==> src/rtl/pipe_hazard_ctrl.sv <==
// Pipeline hazard control: load-use and mult/div stalls, taken-redirect flushes; HAZARD_STATS_EN adds a stall counter.
// All outputs are combinational (zero-cycle); a stall freezes PC and IF/ID and bubbles ID/EX, and a redirect overrides it.
module pipe_hazard_ctrl #(
  parameter int MD_CYCLES = 32
) (
  input  logic       clk,
  input  logic       rst_n,
  input  logic [4:0] id_rs,
  input  logic [4:0] id_rt,
  input  logic       id_uses_rs,
  input  logic       id_uses_rt,
  input  logic       ex_mem_read,
  input  logic [4:0] ex_rt,
  input  logic       id_md_start,
  input  logic       id_md_use,
  input  logic       ex_redirect,
  output logic       pc_write,
  output logic       if_id_write,
  output logic       if_id_flush,
  output logic       id_ex_flush,
  output logic       md_busy
`ifdef HAZARD_STATS_EN
  ,
  output logic [15:0] stall_count
`endif
);

  typedef enum logic {
    RUN     = 1'b0,
    MD_BUSY = 1'b1
  } state_t;

  state_t     state_q, state_d;
  logic [5:0] md_cnt_q, md_cnt_d;
  logic       load_hz;
  logic       md_hz;
  logic       stall;

  assign load_hz = ex_mem_read && (ex_rt != 5'd0) &&
                   ((id_uses_rs && (id_rs == ex_rt)) || (id_uses_rt && (id_rt == ex_rt)));
  assign md_hz   = (state_q == MD_BUSY) && (id_md_start || id_md_use);
  assign stall   = (load_hz || md_hz) && !ex_redirect;
  assign md_busy = (state_q == MD_BUSY);

  always_comb begin
    pc_write    = 1'b1;
    if_id_write = 1'b1;
    if_id_flush = 1'b0;
    id_ex_flush = 1'b0;
    if (ex_redirect) begin
      if_id_flush = 1'b1;
      id_ex_flush = 1'b1;
    end else if (stall) begin
      pc_write    = 1'b0;
      if_id_write = 1'b0;
      id_ex_flush = 1'b1;
    end
  end

  // A redirect kills the issuing instruction, but never an op already in flight.
  always_comb begin
    state_d  = state_q;
    md_cnt_d = md_cnt_q;
    case (state_q)
      RUN: begin
        if (id_md_start && !stall && !ex_redirect) begin
          state_d  = MD_BUSY;
          md_cnt_d = 6'(MD_CYCLES - 1);
        end
      end
      MD_BUSY: begin
        if (md_cnt_q == 6'd0) begin
          state_d = RUN;
        end else begin
          md_cnt_d = md_cnt_q - 6'd1;
        end
      end
      default: begin
        state_d  = RUN;
        md_cnt_d = 6'd0;
      end
    endcase
  end

  always_ff @(posedge clk or negedge rst_n) begin
    if (!rst_n) begin
      state_q  <= RUN;
      md_cnt_q <= 6'd0;
    end else begin
      state_q  <= state_d;
      md_cnt_q <= md_cnt_d;
    end
  end

`ifdef HAZARD_STATS_EN
  logic [15:0] stall_count_q, stall_count_d;

  always_comb begin
    stall_count_d = stall_count_q;
    if (stall && (stall_count_q != 16'hFFFF)) begin
      stall_count_d = stall_count_q + 16'd1;
    end
  end

  always_ff @(posedge clk or negedge rst_n) begin
    if (!rst_n) begin
      stall_count_q <= 16'd0;
    end else begin
      stall_count_q <= stall_count_d;
    end
  end

  assign stall_count = stall_count_q;
`endif

endmodule

==> config.mk <==
export PLATFORM = asap7
export DESIGN_NAME = pipe_hazard_ctrl
export DESIGN_NICKNAME = d
export VERILOG_FILES = /design/src/rtl/pipe_hazard_ctrl.sv
export SDC_FILE = /design/constraint.sdc
export NUM_CORES = 1
export LEC_CHECK = 0
export BUFFER_PORTS_ARGS = -buffer_cell BUFx4_ASAP7_75t_R
export CORE_MARGIN = 1
export CORE_UTILIZATION = 41
export CORNER = TC
export DETAILED_ROUTE_END_ITERATION = 10
export PLACE_DENSITY_LB_ADDON = 0.25
export RECOVER_POWER = 100
export REMOVE_ABC_BUFFERS = 1
export SETUP_SLACK_MARGIN = 30.0
export SKIP_LAST_GASP = 1
export SLEW_MARGIN = 10
export SYNTH_ARGS = -nofsm -noshare
export SYNTH_HDL_FRONTEND = slang
export SYNTH_SLANG_ARGS = --single-unit
==> constraint.sdc <==
# times in ps, capacitances in fF
create_clock -name clk -period 240 [get_ports clk]
set_input_delay 48 -clock clk [delete_from_list [all_inputs] [get_ports clk]]
set_output_delay 48 -clock clk [all_outputs]
set_load 1 [all_outputs]
==> run summary <==
Outcome - complete, but fails checks
Failing checks - negative setup slack
Worst setup EP type - output pin
Layout area overhead - 63.5%
HPWL Detailed - 146 um
Pin count of the biggest net entering global routing - 9
RSZ-0062 raised after global routing - true
First-pass GRT wire length - 310 um
Max Clk Rate - 3830 MHz
H-tree Lvls - 1
# diodes - 0
Grt M4 use - 2.57%
CP Class - in -> out
Vias - 745
Die span in y - 6.60 um
Register bit total from synthesis - 7
Clock sink total - 7
Die area - 43.5 sq um
Ports - 28
Final WL - 184 um
Final period util - 109%
Reg2reg setup slack - 12 ps
Hold Path Class - in -> async
Final Max Slew Viols - 0
Top cell type's share of synthesized area - 30.6%
Fin crit period - 261 ps
Mapped Cells - 63
Main area contributors after synthesis - DFFASRHQNx1 31%, XNOR2x2 19%, AOI21x1 4.0%
Synth Warn # - 1
IO Port Bufs - 27
Yosys top cell by area - DFFASRHQNx1
Layer carrying the most global-route usage - M2
Final Hold Violating Endpoints - 0
Final GP Congestion - 0.469
CTS tree - done
M2 Track Usage GR - 11.2%
Maximum VDD drop - 0.00544 V
Vias in the first global route - 781
# Max-Cap Violations - 0
Seq/Total Area, Yosys - 30.6%
Least-Margin Pin Slew - 53.8 ps
Clock Pin Slew Worst Setup and Hold Paths - 14 ps
Yosys cell types - 23
Worst-path maximum fanout - 2
Setup TNS - -51.9 ps
Fillcell total - 96
Initial Util - 44.2%
Cell with the most instances after synthesis - XNOR2x2
CP Data Required Time - 192 ps
Core Box Area - 19.6 sq um
Overall Global Routing Usage - 5.70%
Row Count - 16
Wire per inst - 1.33 um
Setup violators final - 3
Startpoint types - primary input
Slew headroom - 83.2%
Clk buf depth - 2
Power per cell area - 18700 mW/mm^2
Layout Nets - 130
Mapped Area - 8.66 sq um
Initial DRC count - 4
DR vias/cell - 5.40
M3 Track Usage GR - 10.3%
Clock root buffer - BUFx2
Dominant synthesized flop cell - DFFASRHQNx1
DR pass1 iterations - 2
DRC - 0
Layout cell share with drive strength beyond 1 - 61.3%
CTS Hold Bufs - 0
Layout Skew - 1.75 ps
Clock insertion delay at the later pin of the skew report - 37 ps
Total congestion overflow - 0
Fin util - 72.2%
Setup slack after layout - -21.2 ps
Num CTS Buffers - 3
CP arrival - 213 ps
Antenna-violating nets left - 0
Top cells by count, synth - 10 x XNOR2x2, 7 x DFFASRHQNx1, 6 x INVx1
Avg Cell Area, Syn - 0.137 sq um
Ys async rst share - 100%
Die Wd - 6.60 um
Static Leak - 0.0122 uW
[routing by layer]
metal | vias up | wire, um
M6 | 0 | 0
M2 | 375 | 58
M1 | 293 | -
M4 | 23 | 16
M5 | 0 | 23
M3 | 54 | 85
M7 | - | 0
[power breakdown]
group	switching [uW]	total [uW]	internal [uW]
combinational	67.8	169	101
clock	12.5	29.2	16.7
sequential	10.6	66.8	56.3
[stage by stage]
stage	instance area, sq um	setup slack, ps	hold WS (ps)	total power (uW)	std cells
detailed placement	12.7	-36.4	49.2	213	129
CTS	14.0	-22.2	7.26	263	137
global placement	12.7	-35.3	49.1	211	129
floorplan	8.56	7.89	26.8	165	65
finish	14.2	-21.2	7.16	265	138
global route	14.2	-24.9	5.70	276	138
[registers in the layout (all words and copies together) (netlist names)]
name and count:
md_busy 1, md_cnt_q 6
[logic make-up (layout without fill, tap and decap cells)]
family	count (synthesis)	after routing	share of synthesized area, %
AOI/OAI and AO/OA	13	13	16.8
other	1	7	0.505
DFF	7	7	30.6
and+or+nand+nor	22	22	26.3
xor gates and xnor gates	10	10	18.5
buffers and inverters	10	47	7.24
[layout by cell type, fill, tap and decap left out, types with 2 or more instances in the layout]
| cell | synthesis | routed |
|---|---|---|
| TIEHIx1 | 1 | 7 |
| BUFx3 | 0 | 10 |
| AO21x1 | 3 | 3 |
| AND4x1 | 2 | 2 |
| INVx1 | 6 | 5 |
| OR3x1 | 4 | 4 |
| AND3x1 | 2 | 2 |
| BUFx2 | 3 | 4 |
| DFFASRHQNx1 | 7 | 7 |
| BUFx12f | 0 | 2 |
| NAND2x1 | 3 | 3 |
| BUFx4f | 0 | 9 |
| BUFx6f | 1 | 6 |
| OA21x2 | 2 | 2 |
| AND2x2 | 3 | 3 |
| OR2x2 | 3 | 3 |
| OA211x2 | 3 | 3 |
| XNOR2x2 | 10 | 10 |
| BUFx4 | 0 | 10 |
| AOI21x1 | 3 | 3 |
[final timing paths]
| path | start | end | cells past startpoint |
|---|---|---|---|
| worst max register to register | md_cnt_q[4] | md_cnt_q[1] | 5 |
| worst max-delay path | id_rs[1] | if_id_write | 7 |
| max in group asynchronous | rst_n | md_busy | 1 |
| worst min-delay path | rst_n | md_cnt_q[2] | 1 |
| min in group clk | md_cnt_q[5] | md_cnt_q[5] | 1 |
| worst min register to register | md_cnt_q[5] | md_cnt_q[5] | 1 |
[critical path, cell delays in order]
cell     delay (ps)
BUFx4f           14
XNOR2x2          29
AND4x1           33
AOI22x1          13
OA22x2           29
OR2x2            28
BUFx6f           18
[cell type report]
class,instances,area [sq um],area share [%]
multi-input cells,45,5.34,37.7
repair buffers,37,4.34,30.7
flip-flops and latches,7,2.65,18.7
well taps,32,0.933,6.59
tie cells,7,0.306,2.16
clock buffers,4,0.292,2.06
inverters,6,0.292,2.06
[what timing repair did]
item / in CTS / in global routing
endpoints found under the setup margin: 11 / 10
resized for setup: 27 / 3
setup buffers: 4 / 1
pin swaps: 14 / 9
(Power assumes the default switching activity.)
